$ cat src/rtl/fsm_game_multi.sv
// Maze game controller: N keys in any order, per-life step budget, internal exit countdown.
// Latency: every input is sampled on a rising edge and its effect is visible right after that edge (1 cycle).
// Backpressure: none. Inputs are levels/pulses sampled every cycle, and outputs are always valid.
//
// Ports: clk_50MHz_i, rst_sync_ha_i (synchronous, active-high); start_i, step_i, in_key_pos_i[NUM_KEYS],
// in_exit_pos_i -> keys_held_o, steps_left_o, lives_o, enable_count_last_o, state_o, red_o/green_o/blue_o.
// Optional macro FSM_GAME_BLINK_EN: the RGB LED blinks 111/000 every BLINK_HALF cycles while in EXIT.
module fsm_game_multi #(
    parameter int NUM_KEYS    = 4,
    parameter int MAX_STEPS   = 200,
    parameter int STEP_W      = 8,
    parameter int LIVES       = 3,
    parameter int EXIT_CYCLES = 750_000_000,
    parameter int BLINK_HALF  = 12_500_000
) (
    input  logic                clk_50MHz_i,
    input  logic                rst_sync_ha_i,
    input  logic                start_i,
    input  logic                step_i,
    input  logic [NUM_KEYS-1:0] in_key_pos_i,
    input  logic                in_exit_pos_i,
    output logic [NUM_KEYS-1:0] keys_held_o,
    output logic [STEP_W-1:0]   steps_left_o,
    output logic [2:0]          lives_o,
    output logic                enable_count_last_o,
    output logic [2:0]          state_o,
    output logic                red_o,
    output logic                green_o,
    output logic                blue_o
);

    typedef enum logic [2:0] {
        IDLE = 3'd0,
        GAME = 3'd1,
        EXIT = 3'd2,
        WON  = 3'd3,
        LOST = 3'd4
    } state_t;

    localparam logic [STEP_W-1:0] STEPS_INIT = STEP_W'(MAX_STEPS);
    localparam logic [2:0]        LIVES_INIT = 3'(LIVES);
    localparam logic [31:0]       EXIT_LAST  = 32'(EXIT_CYCLES - 1);

    state_t              state, state_nxt;
    logic [NUM_KEYS-1:0] keys, keys_nxt;
    logic [STEP_W-1:0]   steps, steps_nxt;
    logic [2:0]          lives, lives_nxt;
    logic [31:0]         exit_cnt, exit_cnt_nxt;
    logic [NUM_KEYS-1:0] keys_merged;

    // A key picked up in the same cycle as reaching the exit still counts.
    assign keys_merged = keys | in_key_pos_i;

    always_ff @(posedge clk_50MHz_i) begin
        if (rst_sync_ha_i) begin
            state    <= IDLE;
            keys     <= '0;
            steps    <= STEPS_INIT;
            lives    <= LIVES_INIT;
            exit_cnt <= '0;
        end else begin
            state    <= state_nxt;
            keys     <= keys_nxt;
            steps    <= steps_nxt;
            lives    <= lives_nxt;
            exit_cnt <= exit_cnt_nxt;
        end
    end

    always_comb begin
        state_nxt    = state;
        keys_nxt     = keys;
        steps_nxt    = steps;
        lives_nxt    = lives;
        exit_cnt_nxt = exit_cnt;
        case (state)
            IDLE, WON, LOST: begin
                if (start_i) begin
                    state_nxt = GAME;
                    keys_nxt  = '0;
                    steps_nxt = STEPS_INIT;
                    lives_nxt = LIVES_INIT;
                end
            end
            GAME: begin
                keys_nxt = keys_merged;
                if (in_exit_pos_i && (&keys_merged)) begin
                    // An accepted exit wins over a simultaneous step.
                    state_nxt    = EXIT;
                    exit_cnt_nxt = '0;
                end else if (step_i) begin
                    if (steps > STEP_W'(1)) begin
                        steps_nxt = steps - STEP_W'(1);
                    end else if (lives > 3'd1) begin
                        lives_nxt = lives - 3'd1;
                        steps_nxt = STEPS_INIT;
                    end else begin
                        steps_nxt = '0;
                        lives_nxt = '0;
                        state_nxt = LOST;
                    end
                end
            end
            EXIT: begin
                if (exit_cnt == EXIT_LAST) begin
                    state_nxt = WON;
                end else begin
                    exit_cnt_nxt = exit_cnt + 32'd1;
                end
            end
            default: state_nxt = IDLE;   // encodings 5..7
        endcase
    end

`ifdef FSM_GAME_BLINK_EN
    // Phase divider instead of dividing exit_cnt: blink_off toggles every BLINK_HALF cycles in EXIT.
    localparam logic [31:0] BLINK_LAST = 32'(BLINK_HALF - 1);
    logic [31:0] blink_cnt;
    logic        blink_off;

    always_ff @(posedge clk_50MHz_i) begin
        if (rst_sync_ha_i || state != EXIT) begin
            blink_cnt <= '0;
            blink_off <= 1'b0;
        end else if (blink_cnt == BLINK_LAST) begin
            blink_cnt <= '0;
            blink_off <= ~blink_off;
        end else begin
            blink_cnt <= blink_cnt + 32'd1;
        end
    end
`endif

    logic [2:0] rgb;

    always_comb begin
        rgb                 = 3'b001;
        enable_count_last_o = 1'b0;
        case (state)
            IDLE: rgb = 3'b001;
            GAME: rgb = 3'b111;
            EXIT: begin
                enable_count_last_o = 1'b1;
`ifdef FSM_GAME_BLINK_EN
                rgb = blink_off ? 3'b000 : 3'b111;
`else
                rgb = 3'b111;
`endif
            end
            WON:     rgb = 3'b010;
            LOST:    rgb = 3'b100;
            default: rgb = 3'b001;
        endcase
    end

    assign {red_o, green_o, blue_o} = rgb;
    assign keys_held_o  = keys;
    assign steps_left_o = steps;
    assign lives_o      = lives;
    assign state_o      = state;

endmodule
$ cat config.mk
export PLATFORM = ihp-sg13g2
export DESIGN_NAME = fsm_game_multi
export DESIGN_NICKNAME = d
export VERILOG_FILES = /design/src/rtl/fsm_game_multi.sv
export SDC_FILE = /design/constraint.sdc
export NUM_CORES = 1
export LEC_CHECK = 0
export BUFFER_PORTS_ARGS = -buffer_cell sg13g2_buf_2
export CAP_MARGIN = 5
export CORE_MARGIN = 20
export CORE_UTILIZATION = 50
export CTS_CLUSTER_DIAMETER = 40
export DETAILED_ROUTE_END_ITERATION = 10
export GPL_TIMING_DRIVEN = 0
export HOLD_SLACK_MARGIN = 0.02
export PLACE_DENSITY = 0.71
export SKIP_LAST_GASP = 1
export SLEW_MARGIN = 10
export SYNTH_ARGS = -nofsm -noshare
export SYNTH_HDL_FRONTEND = slang
export SYNTH_SLANG_ARGS = --single-unit
$ cat constraint.sdc
create_clock -name clk_50MHz_i -period 1.7 [get_ports clk_50MHz_i]
set_input_delay 0.34 -clock clk_50MHz_i [delete_from_list [all_inputs] [get_ports clk_50MHz_i]]
set_output_delay 0.34 -clock clk_50MHz_i [all_outputs]
set_load 0.02 [all_outputs]
$ cat ihp-sg13g2_excerpts/config.mk
# Excerpt of ihp-sg13g2/config.mk
# A value set with ?= is a default, which the design's own settings replace.
export DONT_USE_CELLS += \
sg13g2_lgcp_1 \
sg13g2_sighold \
sg13g2_slgcp_1 \
sg13g2_dfrbp_2
export CORE_MARGIN ?= 17.5
export PLACE_DENSITY ?= 0.65
export MIN_ROUTING_LAYER    ?= Metal2
export MAX_ROUTING_LAYER    ?= Metal5
$ cat ihp-sg13g2_excerpts/tech.lef
# Excerpt of ihp-sg13g2/lef/sg13g2_tech.lef
LAYER Metal2
  TYPE ROUTING ;
  DIRECTION VERTICAL ;
  PITCH 0.48 ;
  WIDTH 0.20 ;
END Metal2
LAYER Metal3
  TYPE ROUTING ;
  DIRECTION HORIZONTAL ;
  PITCH 0.42 ;
  WIDTH 0.20 ;
END Metal3
LAYER Metal4
  TYPE ROUTING ;
  DIRECTION VERTICAL ;
  PITCH 0.48 ;
  WIDTH 0.20 ;
END Metal4
LAYER Metal5
  TYPE ROUTING ;
  DIRECTION HORIZONTAL ;
  PITCH 0.42 ;
  WIDTH 0.20 ;
END Metal5
# Excerpt of ihp-sg13g2/lef/sg13g2_stdcell.lef
SITE CoreSite
  CLASS CORE ;
  SIZE 0.48 BY 3.78 ;
END CoreSite
$ cat ihp-sg13g2_excerpts/setRC.tcl
# Excerpt of ihp-sg13g2/setRC.tcl
# kohm/um and pF/um, for estimates until the routed wires are extracted.
set_layer_rc -layer Metal2 -resistance 2.53519E-03 -capacitance 1.69121E-04
set_layer_rc -layer Metal3 -resistance 1.54329E-03 -capacitance 1.82832E-04
set_layer_rc -layer Metal4 -resistance 6.31424E-04 -capacitance 1.66454E-04
set_layer_rc -layer Metal5 -resistance 6.84051E-04 -capacitance 8.57431E-05
set_wire_rc -signal -resistance 2.07259E-03 -capacitance 1.73072E-04
set_wire_rc -clock -resistance 2.48603E-03 -capacitance 1.44812E-04
$ cat ihp-sg13g2_excerpts/cells.lib
/* Excerpt of the cell library that the flow read, with its values unchanged. Cells: for some kinds
   of gate, the type with the most instances after synthesis (run 1). It also covers part of the
   worst setup path after synthesis (run 1). Some of that path's arcs have their delay table, with
   only the index points near the path's slews and loads. Of an arc's conditions, only those that
   set its delay on the path are kept. The other tables are samples, cut to their first index
   points. Other cells, attributes and tables are omitted. */
/* ihp-sg13g2/lib/sg13g2_stdcell_typ_1p20V_25C.lib */
library (sg13g2_stdcell_typ_1p20V_25C) {
  delay_model : table_lookup;
  capacitive_load_unit (1,pf);
  leakage_power_unit : "1pW";
  time_unit : "1ns";
  voltage_unit : "1V";
  nom_temperature : 25;
  nom_voltage : 1.2;
  operating_conditions (sg13g2_stdcell_typ_1p20V_25C) {
    process : 1;
    temperature : 25;
    voltage : 1.2;
  }
  lu_table_template (TIMING_DELAY_7x7ds1) {
    variable_1 : input_net_transition;
    variable_2 : total_output_net_capacitance;
  }
  power_lut_template (passive_POWER_7x1ds1) {
    variable_1 : input_transition_time;
  }
  cell (sg13g2_a21oi_1) {
    area : 9.072;
    cell_leakage_power : 114.477;
    pin (Y) {
      direction : "output";
      function : "!((A1*A2)+B1)";
      max_capacitance : 0.3;
    }
    pin (A1) {
      direction : "input";
      capacitance : 0.00301392;
      rise_capacitance : 0.00298592;
      fall_capacitance : 0.00304192;
    }
    pin (A2) {
      direction : "input";
      capacitance : 0.00304949;
      rise_capacitance : 0.00309582;
      fall_capacitance : 0.00300316;
    }
    pin (B1) {
      direction : "input";
      capacitance : 0.00287829;
      rise_capacitance : 0.0029488;
      fall_capacitance : 0.00280779;
    }
  }
  cell (sg13g2_a22oi_1) {
    area : 10.8486;
    pin (Y) {
      direction : "output";
      function : "!((A1*A2)+(B1*B2))";
      max_capacitance : 0.3;
      timing () {
        related_pin : "B2";
        timing_sense : negative_unate;
        timing_type : combinational;
        when : "(A1 * !A2)";
        cell_fall (TIMING_DELAY_7x7ds1) {
          index_1 ("0.0186, 0.0966, 0.174");
          index_2 ("0.001, 0.0234");
          values ( \
            "0.0346027, 0.128508", \
            "0.0598503, 0.170419", \
            "0.0741788, 0.206527" \
          );
        }
      }
    }
    pin (A1) {
      direction : "input";
      capacitance : 0.00310361;
      rise_capacitance : 0.00308057;
      fall_capacitance : 0.00312665;
    }
    pin (A2) {
      direction : "input";
      capacitance : 0.00309569;
      rise_capacitance : 0.00314706;
      fall_capacitance : 0.00304433;
    }
    pin (B1) {
      direction : "input";
      capacitance : 0.00303787;
      rise_capacitance : 0.00317505;
      fall_capacitance : 0.0029007;
    }
    pin (B2) {
      direction : "input";
      capacitance : 0.00301539;
      rise_capacitance : 0.00307879;
      fall_capacitance : 0.002952;
    }
  }
  cell (sg13g2_buf_1) {
    area : 7.2576;
    pin (X) {
      direction : "output";
      function : "A";
      max_capacitance : 0.3;
      timing () {
        related_pin : "A";
        timing_sense : positive_unate;
        timing_type : combinational;
        cell_fall (TIMING_DELAY_7x7ds1) {
          index_1 ("0.0186, 0.0966, 0.174");
          index_2 ("0.001, 0.0234, 0.039");
          values ( \
            "0.0526983, 0.107891, 0.142774", \
            "0.0854813, 0.142136, 0.177085", \
            "0.105421, 0.163464, 0.198522" \
          );
        }
      }
    }
    pin (A) {
      direction : "input";
      capacitance : 0.00226339;
      rise_capacitance : 0.00229273;
      fall_capacitance : 0.00223405;
    }
  }
  cell (sg13g2_dfrbpq_1) {
    area : 48.9888;
    cell_leakage_power : 510.516;
    pin (Q) {
      direction : "output";
      function : "IQ";
      max_capacitance : 0.3;
      timing () {
        related_pin : "CLK";
        timing_sense : non_unate;
        timing_type : rising_edge;
        cell_fall (TIMING_DELAY_7x7ds1) {
          index_1 ("0.0186, 0.0966");
          index_2 ("0.001, 0.0234");
          values ( \
            "0.154285, 0.209118", \
            "0.191894, 0.246853" \
          );
        }
      }
    }
    pin (CLK) {
      direction : "input";
      capacitance : 0.00276968;
      rise_capacitance : 0.00296935;
      fall_capacitance : 0.00253673;
      internal_power () {
        rise_power (passive_POWER_7x1ds1) {
          index_1 ("0.0186, 0.0966");
          values ( \
            "0.0110468, 0.0106605" \
          );
        }
      }
    }
    pin (D) {
      direction : "input";
      capacitance : 0.00141962;
      rise_capacitance : 0.00140953;
      fall_capacitance : 0.00142972;
    }
    pin (RESET_B) {
      direction : "input";
      capacitance : 0.00508666;
      rise_capacitance : 0.00509659;
      fall_capacitance : 0.00507838;
    }
    ff (IQ,IQN) {
      clear : "RESET_B'";
      clocked_on : "CLK";
      next_state : "D";
    }
  }
  cell (sg13g2_mux2_1) {
    area : 18.144;
    pin (X) {
      direction : "output";
      function : "(!S*A0)+(S*A1)";
      max_capacitance : 0.3;
      timing () {
        related_pin : "S";
        timing_sense : negative_unate;
        timing_type : combinational;
        when : "(A0 * !A1)";
        cell_fall (TIMING_DELAY_7x7ds1) {
          index_1 ("0.0966, 0.174");
          index_2 ("0.001, 0.0234");
          values ( \
            "0.171992, 0.237997", \
            "0.193266, 0.259153" \
          );
        }
      }
    }
    pin (A0) {
      direction : "input";
      capacitance : 0.00278055;
      rise_capacitance : 0.00282301;
      fall_capacitance : 0.00273808;
    }
    pin (A1) {
      direction : "input";
      capacitance : 0.00288461;
      rise_capacitance : 0.0029269;
      fall_capacitance : 0.00284232;
    }
    pin (S) {
      direction : "input";
      capacitance : 0.00505031;
      rise_capacitance : 0.00509659;
      fall_capacitance : 0.00500403;
    }
  }
  cell (sg13g2_nand2_1) {
    area : 7.2576;
    pin (Y) {
      direction : "output";
      function : "!(A*B)";
      max_capacitance : 0.3;
      timing () {
        related_pin : "B";
        timing_sense : negative_unate;
        timing_type : combinational;
        cell_fall (TIMING_DELAY_7x7ds1) {
          index_1 ("0.0186, 0.0966, 0.174, 0.3294");
          index_2 ("0.001, 0.0234, 0.039");
          values ( \
            "0.0350609, 0.128175, 0.191859", \
            "0.0596944, 0.16506, 0.229528", \
            "0.0739712, 0.196359, 0.264002", \
            "0.0923331, 0.247586, 0.323694" \
          );
        }
      }
    }
    pin (A) {
      direction : "input";
      capacitance : 0.00288593;
      rise_capacitance : 0.00292764;
      fall_capacitance : 0.00284422;
    }
    pin (B) {
      direction : "input";
      capacitance : 0.00297812;
      rise_capacitance : 0.00309603;
      fall_capacitance : 0.0028602;
    }
  }
  cell (sg13g2_nor2_1) {
    area : 7.2576;
    cell_leakage_power : 82.9235;
    pin (Y) {
      direction : "output";
      function : "!(A+B)";
      max_capacitance : 0.3;
    }
    pin (A) {
      direction : "input";
      capacitance : 0.00304068;
      rise_capacitance : 0.00301218;
      fall_capacitance : 0.00306918;
    }
    pin (B) {
      direction : "input";
      capacitance : 0.00291906;
      rise_capacitance : 0.00299277;
      fall_capacitance : 0.00284534;
    }
  }
  cell (sg13g2_nor3_1) {
    area : 9.072;
    pin (Y) {
      direction : "output";
      function : "!(A+B+C)";
      max_capacitance : 0.3;
      timing () {
        related_pin : "A";
        timing_sense : negative_unate;
        timing_type : combinational;
        cell_rise (TIMING_DELAY_7x7ds1) {
          index_1 ("0.0186, 0.0966");
          index_2 ("0.001, 0.0234");
          values ( \
            "0.0767666, 0.275602", \
            "0.10234, 0.302984" \
          );
        }
      }
    }
    pin (A) {
      direction : "input";
      capacitance : 0.00301098;
      rise_capacitance : 0.00297013;
      fall_capacitance : 0.00305182;
    }
    pin (B) {
      direction : "input";
      capacitance : 0.00302226;
      rise_capacitance : 0.00301265;
      fall_capacitance : 0.00303188;
    }
    pin (C) {
      direction : "input";
      capacitance : 0.00289876;
      rise_capacitance : 0.00297618;
      fall_capacitance : 0.00282134;
    }
  }
}
-- Use of the excerpt's cells after synthesis (run 1)
- instances and area (cell type ; number ; area of all instances (µm²)):
    dfrbpq_1 ; 50 ; 2449.4
    a21oi_1 ; 41 ; 372.0
    nor2_1 ; 37 ; 268.5
    nand2_1 ; 17 ; 123.4
    nor3_1 ; 14 ; 127.0
    buf_1 ; 11 ; 79.8
    mux2_1 ; 9 ; 163.3
    a22oi_1 ; 2 ; 21.7
    types not in the excerpt (26) ; 159 ; 1652.9
    total ; 340 ; 5258.1

-- Cell delays on the worst setup path before layout (run 1)
OpenSTA, ideal clock, no wires.
- path kind: register -> register
- launch clock arrival: 0.0000 ns
- arcs (cell type ; timing arc ; edges ; input transition (ns) ; fanout ; load capacitance (pF) ; arc delay (ns)):
    dfrbpq_1 ; CLK -> Q ; rise -> fall ; 0.0000 ; 2 ; 0.0222 ; 0.1973
    buf_1 ; A -> X ; fall -> fall ; 0.0754 ; 9 ; 0.0278 ; 0.1428
    nor2b_1 ; A -> Y ; fall -> rise ; 0.0934 ; 5 ; 0.0151 ; 0.1484
    nand2_1 ; B -> Y ; rise -> fall ; 0.1483 ; 5 ; 0.0177 ; 0.1565
    inv_2 ; A -> Y ; fall -> rise ; 0.1217 ; 4 ; 0.0290 ; 0.0981
    a22oi_1 ; B2 -> Y ; rise -> fall ; 0.0815 ; 1 ; 0.0022 ; 0.0609
    buf_1 ; A -> X ; fall -> fall ; 0.0876 ; 6 ; 0.0142 ; 0.1149
    buf_1 ; A -> X ; fall -> fall ; 0.0541 ; 10 ; 0.0275 ; 0.1328
    nor3_1 ; A -> Y ; fall -> rise ; 0.0924 ; 1 ; 0.0051 ; 0.1376
    mux2_1 ; S -> X ; rise -> fall ; 0.1201 ; 1 ; 0.0014 ; 0.1797
- data arrival time: 1.3689 ns
- required time: 1.5783 ns
- slack: 0.2094 ns

==> results of run 1 <==
-- final cells by class --
type | count | area share (%)
plain buffers | 12 | 1.53
clock inverters | 6 | 0.519
inverters | 14 | 1.24
tie cells | 50 | 5.76
flip-flops and latches | 50 | 39.0
clock buffers | 9 | 2.07
repair buffers | 51 | 7.20
multi-input cells | 263 | 42.7
-- metrics by stage --
stage	worst slack (ns)	power [W]	util, %
2_1_floorplan	0.209	0.00183	-
3_3_place_gp	-0.157	0.00190	58.6
3_5_place_dp	-0.358	0.00192	59.4
4_1_cts	0.00801	0.00239	61.7
5_1_grt	0.000670	0.00247	62.7
6_report	0.129	0.00238	62.7
-- worst min-delay path by stage --
stage,start,to,slack (ns)
6_report,in_key_pos_i[1],keys_held_o[1]$_SDFFE_PP0P_,0.29
5_1_grt,in_key_pos_i[1],keys_held_o[1]$_SDFFE_PP0P_,0.28
4_1_cts,in_key_pos_i[1],keys_held_o[1]$_SDFFE_PP0P_,0.29
3_5_place_dp,keys_held_o[2]$_SDFFE_PP0P_,keys_held_o[2]$_SDFFE_PP0P_,0.29
3_3_place_gp,keys_held_o[1]$_SDFFE_PP0P_,keys_held_o[1]$_SDFFE_PP0P_,0.29
2_1_floorplan,exit_cnt[12]$_SDFFE_PP0P_,exit_cnt[12]$_SDFFE_PP0P_,0.29
-- kinds of logic (layout without fill, tap and decap cells) --
| kind of cell | count (synthesis) | count (layout) | share of synthesized area, % |
|---|---|---|---|
| DFF | 50 | 50 | 46.6 |
| AOI/OAI and AO/OA | 76 | 76 | 13.9 |
| xor gates and xnor gates | 5 | 5 | 1.38 |
| other | 1 | 50 | 0.138 |
| buffers and inverters | 26 | 92 | 3.28 |
| muxes | 9 | 9 | 3.11 |
| and+or+nand+nor | 173 | 173 | 31.6 |
-- placed cells by master (no fill, tap or decap), types with 3 or more instances in the layout --
cell | synthesis | routed
nor4_2 | 1 | 4
nand2b_1 | 17 | 17
or4_1 | 4 | 4
nand2_1 | 17 | 16
nor2_1 | 37 | 37
mux2_1 | 9 | 9
buf_4 | 1 | 13
a21oi_1 | 41 | 41
or3_1 | 16 | 16
buf_1 | 11 | 24
a221oi_1 | 3 | 3
nor3_2 | 0 | 3
nor4_1 | 8 | 5
nand4_1 | 8 | 8
nor3_1 | 14 | 11
a21o_1 | 5 | 5
tiehi | 1 | 50
and4_1 | 4 | 4
o21ai_1 | 24 | 24
inv_1 | 13 | 19
and2_1 | 8 | 8
nand3_1 | 17 | 17
or2_1 | 9 | 9
nor2b_2 | 2 | 3
xnor2_1 | 5 | 5
buf_2 | 0 | 35
dfrbpq_1 | 50 | 48
-- synthesized netlist by cell type, types with 9 or more instances --
master     n  area, um2
nor2_1    37        269
nand3_1   17        154
nor3_1    14        127
o21ai_1   24        218
nand2b_1  17        154
mux2_1     9        163
a21oi_1   41        372
inv_1     13       70.8
buf_1     11       79.8
dfrbpq_1  50       2450
nand2_1   17        123
or3_1     16        203
or2_1      9       81.6
-- what timing repair did --
action | CTS | global route
endpoints found under the setup margin | 22 | 23
hold buffers | 0 | 0
pin swaps | 2 | 4
cloned | 0 | 0
gates resized for setup | 8 | 12
setup buffers | 5 | 5
-- worst min-delay path: stages --
cell and delay (ns):
buf_2 0.06, a21oi_1 0.06, nor2_1 0.03
-- routing by layer --
metal	up-vias	global-route usage, %	wire length, um
Metal1	1421	-	-
Metal2	1172	18.2	5690
Metal3	64	10.8	4290
Metal4	0	0	260
Metal5	-	0	0
-- report_power, final --
part	internal, W	total, W	switching [W]
clock	0.000206	0.000476	0.000269
combinational	0.000103	0.000268	0.000165
sequential	0.00161	0.00164	0.0000240
total	0.00192	0.00238	0.000459
-- sequential cells by signal, summed over array words and instances (netlist names) --
register	cells
keys_held_o	4
state_o	3
steps_left_o	8
lives_o	3
exit_cnt	32
==> impl_metrics.env, run 1 <==
export IMPL_firstDrtPassIters=4
export IMPL_synthDistinctLibCells=34
export IMPL_fanout_violations=0
export IMPL_port_buffers=30
export IMPL_cp_num_cells=9
export IMPL_nets=460
export IMPL_crit_chain="nor4_1 -> and4_1 -> nand4_1 -> a22oi_1 -> buf_2 -> buf_1 -> buf_4 -> nor3_1 -> mux2_1"
export IMPL_place_area_mm2=0.00597
export IMPL_grt_ovfl_total=0
export IMPL_critPathBufInv=3
export IMPL_max_stage_delay_ns=0.23
export IMPL_ys_ff_latch=50
export IMPL_fp_row_count=26
export IMPL_avgViaCountPerCell=5.84
export IMPL_taps=0
export IMPL_max_vdd_ir_drop_mv=15.1
export IMPL_fp_dieArea_mm2=0.0203
export IMPL_powerDensity_mw_per_mm2=378
export IMPL_syn2layout_area_growth_pct=19.8
export IMPL_final_cells=455
export IMPL_p_leak_nw=253
export IMPL_r2r_end="exit_cnt[5]$_SDFFE_PP0P_"
export IMPL_cp_slowest_cell="dfrbpq_1"
export IMPL_hold_depth=3
export IMPL_io_pins=31
export IMPL_grt_pass1_wl_um=16200
export IMPL_gr_usage_all_layers_pct=7.03
export IMPL_die_x_um=143
export IMPL_place_inst=430
export IMPL_antenna_found_initial=0
export IMPL_drc=0
export IMPL_reg2reg_slack_ns=0.13
export IMPL_required_ns=1.82
export IMPL_arrival_ns=1.69
export IMPL_hold_viol_final=0
export IMPL_critPathLaunch="exit_cnt[15]$_SDFFE_PP0P_"
export IMPL_synth_area_per_cell_um2=15.5
export IMPL_regArea_mm2=0.00245
export IMPL_timing_fmax_ghz=0.637
export IMPL_reg2reg_depth=9
export IMPL_skew_ns=0.00851
export IMPL_drt_wirelength_per_cell_um=22.5
export IMPL_drt_iter0_markers=207
export IMPL_finalSetupTns_ns=0
export IMPL_setup_viol=0
export IMPL_cts_root_buf="buf_4"
export IMPL_slew_headroom_pct=87.2
export IMPL_diodes=0
export IMPL_start_util_pct=52.3
export IMPL_timing_hold_ws_ns=0.290
export IMPL_syn_inst=340
export IMPL_ant_nets=0
export IMPL_status="completed"
export IMPL_worst_pin_slew_ns=0.321
export IMPL_grt_pass1_vias=2589
export IMPL_post_route_cells_drive_above_1_share_pct=14.9
export IMPL_clk_latency_ns=0.24
export IMPL_multiInputGateArea_mm2=0.00269
export IMPL_core_area_mm2=0.0100
export IMPL_die_h_um=143
export IMPL_ys_flop_type="dfrbpq_1"
export IMPL_cts_max_level=3
export IMPL_end_kind="flip-flop"
export IMPL_cp_endpoint="exit_cnt[5]$_SDFFE_PP0P_"
export IMPL_hold_class="in -> reg"
export IMPL_start_kind="flip-flop"
export IMPL_cap_violations=0
export IMPL_finalMaxSlewViolations=0
export IMPL_routabilityCongestion=0.498
export IMPL_rsz0062_at_grt="false"
export IMPL_routed_wl_um=10200
export IMPL_path_clk_slew_ns=0.06
export IMPL_cts_tree="done"
export IMPL_dp_hpwl_um=7730
export IMPL_vias=2657
export IMPL_clk_path_buf_depth=2
export IMPL_postLayoutCellArea_mm2=0.00630
export IMPL_r2r_start="exit_cnt[15]$_SDFFE_PP0P_"
export IMPL_cp_top_family="simple AND/OR/NAND/NOR gates"
export IMPL_grt_max_degree=9
export IMPL_cts_buffers=9
export IMPL_period_share_pct=92.4
export IMPL_ys_seq_area_share_pct=46.6
export IMPL_path_class="reg -> reg"
export IMPL_yosysWarnings=1
export IMPL_crit_fanout=8
export IMPL_period_minus_slack_ns=1.57
export IMPL_clock_sinks=50
export IMPL_fillers=559
export IMPL_syn_area_mm2=0.00526
No activity file was read; power rests on OpenSTA's default activity.
==> inputs of run 2 (changes only) <==
--- a/config.mk
+++ b/config.mk
@@ -14,6 +14,7 @@
 export GPL_TIMING_DRIVEN = 0
 export HOLD_SLACK_MARGIN = 0.02
 export PLACE_DENSITY = 0.71
+export SETUP_SLACK_MARGIN = 0.4
 export SKIP_LAST_GASP = 1
 export SLEW_MARGIN = 10
 export SYNTH_ARGS = -nofsm -noshare
==> impl_metrics.env, run 2 (synthesized netlist as in run 1, its figures left out) <==
export IMPL_start_kind="flip-flop"
export IMPL_required_ns=1.80
export IMPL_die_h_um=143
export IMPL_core_area_mm2=0.0100
export IMPL_grt_pass1_vias=2885
export IMPL_p_int_w=0.00197
export IMPL_crit_fanout=4
export IMPL_slew_headroom_pct=91.7
export IMPL_path_class="reg -> reg"
export IMPL_clk_latency_ns=0.23
export IMPL_fanout_violations=0
export IMPL_clockPowerShare_pct=19.5
export IMPL_cts_buffers=9
export IMPL_rsz0062_at_grt="true"
export IMPL_grt_max_degree=9
export IMPL_drt_iter0_markers=187
export IMPL_clk_path_buf_depth=2
export IMPL_routed_wl_um=11700
export IMPL_taps=0
export IMPL_max_vdd_ir_drop_mv=3.15
export IMPL_timing_fmax_ghz=0.621
export IMPL_dp_hpwl_um=7550
export IMPL_antenna_found_initial=0
export IMPL_pwr_share_seq_pct=67.1
export IMPL_layout_cells_most_common="buf_1"
export IMPL_p_sw_w=0.000474
export IMPL_end_kind="flip-flop"
export IMPL_diodes=0
export IMPL_status="completed"
export IMPL_arrival_ns=1.71
export IMPL_skew_ns=0.00710
export IMPL_io_pins=31
export IMPL_switching_share_pct=19.4
export IMPL_vias=2954
export IMPL_fp_row_count=26
export IMPL_post_route_cells_drive_above_1_share_pct=26.6
export IMPL_hold_viol_final=0
export IMPL_final_core_util_pct=72.8
export IMPL_hold_class="in -> reg"
export IMPL_finalSetupTns_ns=0
export IMPL_worst_pin_slew_ns=0.207
export IMPL_final_cell_mix="buf_1 (52), tiehi (50), buf_2 (44)"
export IMPL_finalMaxSlewViolations=0
export IMPL_period_share_pct=94.7
export IMPL_drt_wirelength_per_cell_um=23.1
export IMPL_cts_tree="done"
export IMPL_port_buffers=30
export IMPL_timing_hold_ws_ns=0.297
export IMPL_power_w=0.00244
export IMPL_grt_pass1_wl_um=17400
export IMPL_firstDrtPassIters=7
export IMPL_comb_power_share_pct=13.3
export IMPL_routabilityCongestion=0.493
export IMPL_nets=513
export IMPL_cap_violations=0
export IMPL_die_x_um=143
export IMPL_fp_dieArea_mm2=0.0203
export IMPL_grt_ovfl_total=0
export IMPL_path_clk_slew_ns=0.05
export IMPL_clock_sinks=50
export IMPL_top_register="exit_cnt"
export IMPL_cts_max_level=3
export IMPL_setup_viol=0
export IMPL_ant_nets=0
export IMPL_avgViaCountPerCell=5.81
export IMPL_drc=0
export IMPL_gr_usage_all_layers_pct=7.57
export IMPL_syn2layout_area_growth_pct=39.1
export IMPL_reg2reg_slack_ns=0.09
export IMPL_powerDensity_mw_per_mm2=334
export IMPL_largest_register_ffs=32
export IMPL_p_leak_nw=214
export IMPL_cts_root_buf="buf_4"
export IMPL_start_util_pct=52.3
export IMPL_period_minus_slack_ns=1.61
==> run 2: cell count changes in the layout (fill, tap and decap cells not counted), moves of 2 or more <==
cell	delta
nor3_2	+7
nand2b_1	-2
nor4_1	-3
buf_16	+8
a21oi_2	+7
buf_2	+9
buf_8	+8
nand2b_2	+2
buf_1	+28
nor4_2	+3
dfrbpq_1	-19
dfrbpq_2	+19
a21oi_1	-7
nor3_1	-7
==> run 2: critical path: stages (launching register included) <==
cell      delay [ns]
dfrbpq_2        0.21
nand4_1         0.17
nor4_2          0.16
nand4_1         0.21
buf_1           0.11
buf_1           0.07
buf_1           0.07
a221oi_1        0.14
buf_2           0.13
nand3_1         0.09
a21oi_1         0.10
==> run 2: path summary, 6_finish.rpt <==
check	depth (start not counted)	start	endpoint
worst max register to register	10	exit_cnt[10]$_SDFFE_PP0P_	state_o[2]$_SDFFE_PP0P_
worst max-delay path	10	exit_cnt[10]$_SDFFE_PP0P_	state_o[2]$_SDFFE_PP0P_
worst min-delay path	3	in_key_pos_i[2]	keys_held_o[2]$_SDFFE_PP0P_
worst min register to register	2	keys_held_o[2]$_SDFFE_PP0P_	keys_held_o[2]$_SDFFE_PP0P_
==> run 2: layout make-up <==
| type | instances | area (um2) |
|---|---|---|
| multi-input cells | 263 | 2840 |
| flip-flops and latches | 50 | 2490 |
| clock inverters | 6 | 32.7 |
| plain buffers | 12 | 269 |
| repair buffers | 104 | 1120 |
| inverters | 14 | 78.0 |
| clock buffers | 9 | 131 |
| fillers | 474 | 2730 |
| tie cells | 50 | 363 |
==> run 2: per-stage QoR <==
step	std cells	setup WS (ns)	area, um2
3_5_place_dp	430	-0.115	6040
4_1_cts	494	0.242	6990
2_1_floorplan	389	0.318	5680
5_1_grt	508	-0.0153	7310
6_report	508	0.0906	7310
3_3_place_gp	419	0.0257	5960
==> run 2: timing repair <==
item / 4_1_cts / 5_1_grt
gates resized for setup: 67 / 29
setup buffers: 49 / 14
hold buffers: 0 / 0
pin swaps: 29 / 20
setup endpoints to repair: 46 / 46
cloned: 0 / 0
==> run 2: routing by layer <==
metal	track usage, %	wire (um)
Metal2	19.6	6590
Metal3	11.5	4710
Metal4	0.233	416
Metal5	0	6
==> run 2: power groups by stage <==
stage / registers, W / logic, W / clock network [W]
floorplan: 0.00167 / 0.000157 / 0
global placement: 0.00166 / 0.000247 / 0
detailed placement: 0.00166 / 0.000258 / 0
CTS: 0.00164 / 0.000301 / 0.000490
global route: 0.00164 / 0.000353 / 0.000539
finish: 0.00164 / 0.000326 / 0.000476
==> inputs of run 3 (changes only) <==
--- a/config.mk
+++ b/config.mk
@@ -8,12 +8,11 @@
 export BUFFER_PORTS_ARGS = -buffer_cell sg13g2_buf_2
 export CAP_MARGIN = 5
 export CORE_MARGIN = 20
-export CORE_UTILIZATION = 50
+export CORE_UTILIZATION = 30
 export CTS_CLUSTER_DIAMETER = 40
 export DETAILED_ROUTE_END_ITERATION = 10
 export GPL_TIMING_DRIVEN = 0
 export HOLD_SLACK_MARGIN = 0.02
-export PLACE_DENSITY = 0.71
 export SETUP_SLACK_MARGIN = 0.4
 export SKIP_LAST_GASP = 1
 export SLEW_MARGIN = 10
==> impl_metrics.env, run 3 (synthesized netlist as in run 1, its figures left out) <==
export IMPL_ant_nets=0
export IMPL_cts_root_buf="buf_4"
export IMPL_routabilityCongestion=0.453
export IMPL_hold_class="in -> reg"
export IMPL_cp_slowest_cell="dfrbpq_1"
export IMPL_detail_route_wirelength_metal2_um=6800
export IMPL_max_stage_delay_ns=0.26
export IMPL_drt_wirelength_per_cell_um=22.5
export IMPL_period_share_pct=86.8
export IMPL_crit_chain="nand2_1 -> nor4_2 -> nand4_1 -> buf_1 -> a22oi_1 -> buf_8 -> buf_1 -> nand3b_1 -> mux2_1"
export IMPL_rsz0062_at_grt="true"
export IMPL_wl_metal3_um=4400
export IMPL_end_kind="flip-flop"
export IMPL_grt_pass1_wl_um=18300
export IMPL_port_buffers=30
export IMPL_clock_sinks=50
export IMPL_hold_viol_final=0
export IMPL_taps=0
export IMPL_dp_hpwl_um=7600
export IMPL_ctsHoldBuffers=0
export IMPL_post_route_cells_drive_above_1_share_pct=27.9
export IMPL_syn2layout_area_growth_pct=41.4
export IMPL_die_x_um=172
export IMPL_place_area_mm2=0.00604
export IMPL_period_minus_slack_ns=1.48
export IMPL_worst_pin_slew_ns=0.214
export IMPL_p_int_w=0.00200
export IMPL_firstDrtPassIters=4
export IMPL_diodes=0
export IMPL_top_register="exit_cnt"
export IMPL_fanout_violations=0
export IMPL_antenna_found_initial=0
export IMPL_cts_max_level=3
export IMPL_p_leak_nw=633
export IMPL_fp_dieArea_mm2=0.0297
export IMPL_p_sw_w=0.000480
export IMPL_fillers=1046
export IMPL_wl_metal4_um=438
export IMPL_core_area_mm2=0.0170
export IMPL_max_vdd_ir_drop_mv=3.13
export IMPL_setup_viol=0
export IMPL_required_ns=1.82
export IMPL_vias=2912
export IMPL_drc=0
export IMPL_skew_ns=0.00569
export IMPL_routed_wl_um=11600
export IMPL_path_clk_slew_ns=0.05
export IMPL_layout_cells_most_common="buf_1"
export IMPL_path_class="reg -> reg"
export IMPL_grt_max_degree=9
export IMPL_start_util_pct=31.0
export IMPL_cts_tree="done"
export IMPL_arrival_ns=1.60
export IMPL_grt_ovfl_total=0
export IMPL_cts_buffers=9
export IMPL_nets=521
export IMPL_crit_fanout=6
export IMPL_gr_usage_all_layers_pct=5.33
export IMPL_multiInputGateArea_mm2=0.00288
export IMPL_finalMaxSlewViolations=0
export IMPL_postLayoutCellArea_mm2=0.00744
export IMPL_largest_register_ffs=32
export IMPL_cap_violations=0
export IMPL_regArea_mm2=0.00249
export IMPL_timing_fmax_ghz=0.678
export IMPL_drt_iter0_markers=142
export IMPL_powerDensity_mw_per_mm2=333
export IMPL_switching_share_pct=19.4
export IMPL_status="completed"
export IMPL_clk_latency_ns=0.24
export IMPL_clockPowerShare_pct=19.4
export IMPL_clk_path_buf_depth=2
export IMPL_pwr_share_seq_pct=66.1
export IMPL_comb_power_share_pct=14.4
export IMPL_avgViaCountPerCell=5.63
export IMPL_io_pins=31
export IMPL_path_common_cell="buf_1"
export IMPL_final_core_util_pct=43.8
export IMPL_die_h_um=172
export IMPL_start_kind="flip-flop"
export IMPL_grt_pass1_vias=2916
export IMPL_fp_row_count=34
export IMPL_slew_headroom_pct=91.5
export IMPL_final_cell_mix="buf_1 (63), tiehi (50), buf_2 (41)"
==> run 3: cell types whose count changed in the layout (fill, tap and decap cells not counted), moves of 3 or more <==
| cell | delta |
|---|---|
| a21oi_2 | +3 |
| a21oi_1 | -3 |
| nand2_2 | +3 |
| buf_2 | -3 |
| nor2_2 | +4 |
| buf_1 | +11 |
| nand2_1 | -3 |
| nor2_1 | -4 |
==> run 3: repair_timing <==
action,in CTS,in global routing
endpoints found under the setup margin,47,45
pin swaps,34,26
setup buffers,48,23
resized for setup,76,28
==> run 3: worst paths after layout <==
kind,slack (ns),start,cells after the start,endpoint
worst max-delay path,0.22,exit_cnt[21]$_SDFFE_PP0P_,9,exit_cnt[11]$_SDFFE_PP0P_
worst max register to register,0.22,exit_cnt[21]$_SDFFE_PP0P_,9,exit_cnt[11]$_SDFFE_PP0P_
worst min register to register,0.31,keys_held_o[1]$_SDFFE_PP0P_,2,keys_held_o[1]$_SDFFE_PP0P_
worst min-delay path,0.30,in_key_pos_i[1],3,keys_held_o[1]$_SDFFE_PP0P_
==> run 3: per-stage QoR <==
stage | std cells | power, W | setup WS, ns | setup TNS [ns] | hold slack [ns]
after global placement | 419 | 0.00191 | 0.0269 | 0 | 0.290
after floorplan | 389 | 0.00183 | 0.318 | 0 | 0.286
after detailed placement | 430 | 0.00192 | -0.135 | -1.20 | 0.287
final | 517 | 0.00248 | 0.225 | 0 | 0.299
after CTS | 494 | 0.00247 | 0.273 | 0 | 0.282
after global routing | 517 | 0.00258 | 0.153 | 0 | 0.279
==> run 3: area by class of cell <==
type,instances,share of cell area (%)
clock inverters,6,0.439
tie cells,50,4.88
inverters,14,1.05
flip-flops and latches,50,33.5
repair buffers,112,15.7
clock buffers,10,1.85
multi-input cells,263,38.8
plain buffers,12,3.83
==> run 3: worst max-delay path, delay by kind of cell, from the launching register on <==
kind,cells,cell delay (ns)
simple gates,4,0.50
buf+inv,3,0.33
flops,1,0.26
mux,1,0.16
compound gates,1,0.11
==> run 3: per-layer routing <==
layer | vias to the layer above | GRT usage, % | share of wire, %
Metal2 | 1281 | 14.6 | 58
Metal5 | - | 0 | 0
Metal4 | 0 | 0.218 | 3.8
Metal3 | 77 | 7.39 | 38
Metal1 | 1554 | - | -
==> run 3: power by group through the flow <==
stage | combinational (W) | sequential, W | clock [W]
floorplan | 0.000157 | 0.00167 | 0
global placement | 0.000247 | 0.00166 | 0
detailed placement | 0.000259 | 0.00166 | 0
CTS | 0.000322 | 0.00164 | 0.000508
global route | 0.000389 | 0.00164 | 0.000554
finish | 0.000357 | 0.00164 | 0.000482
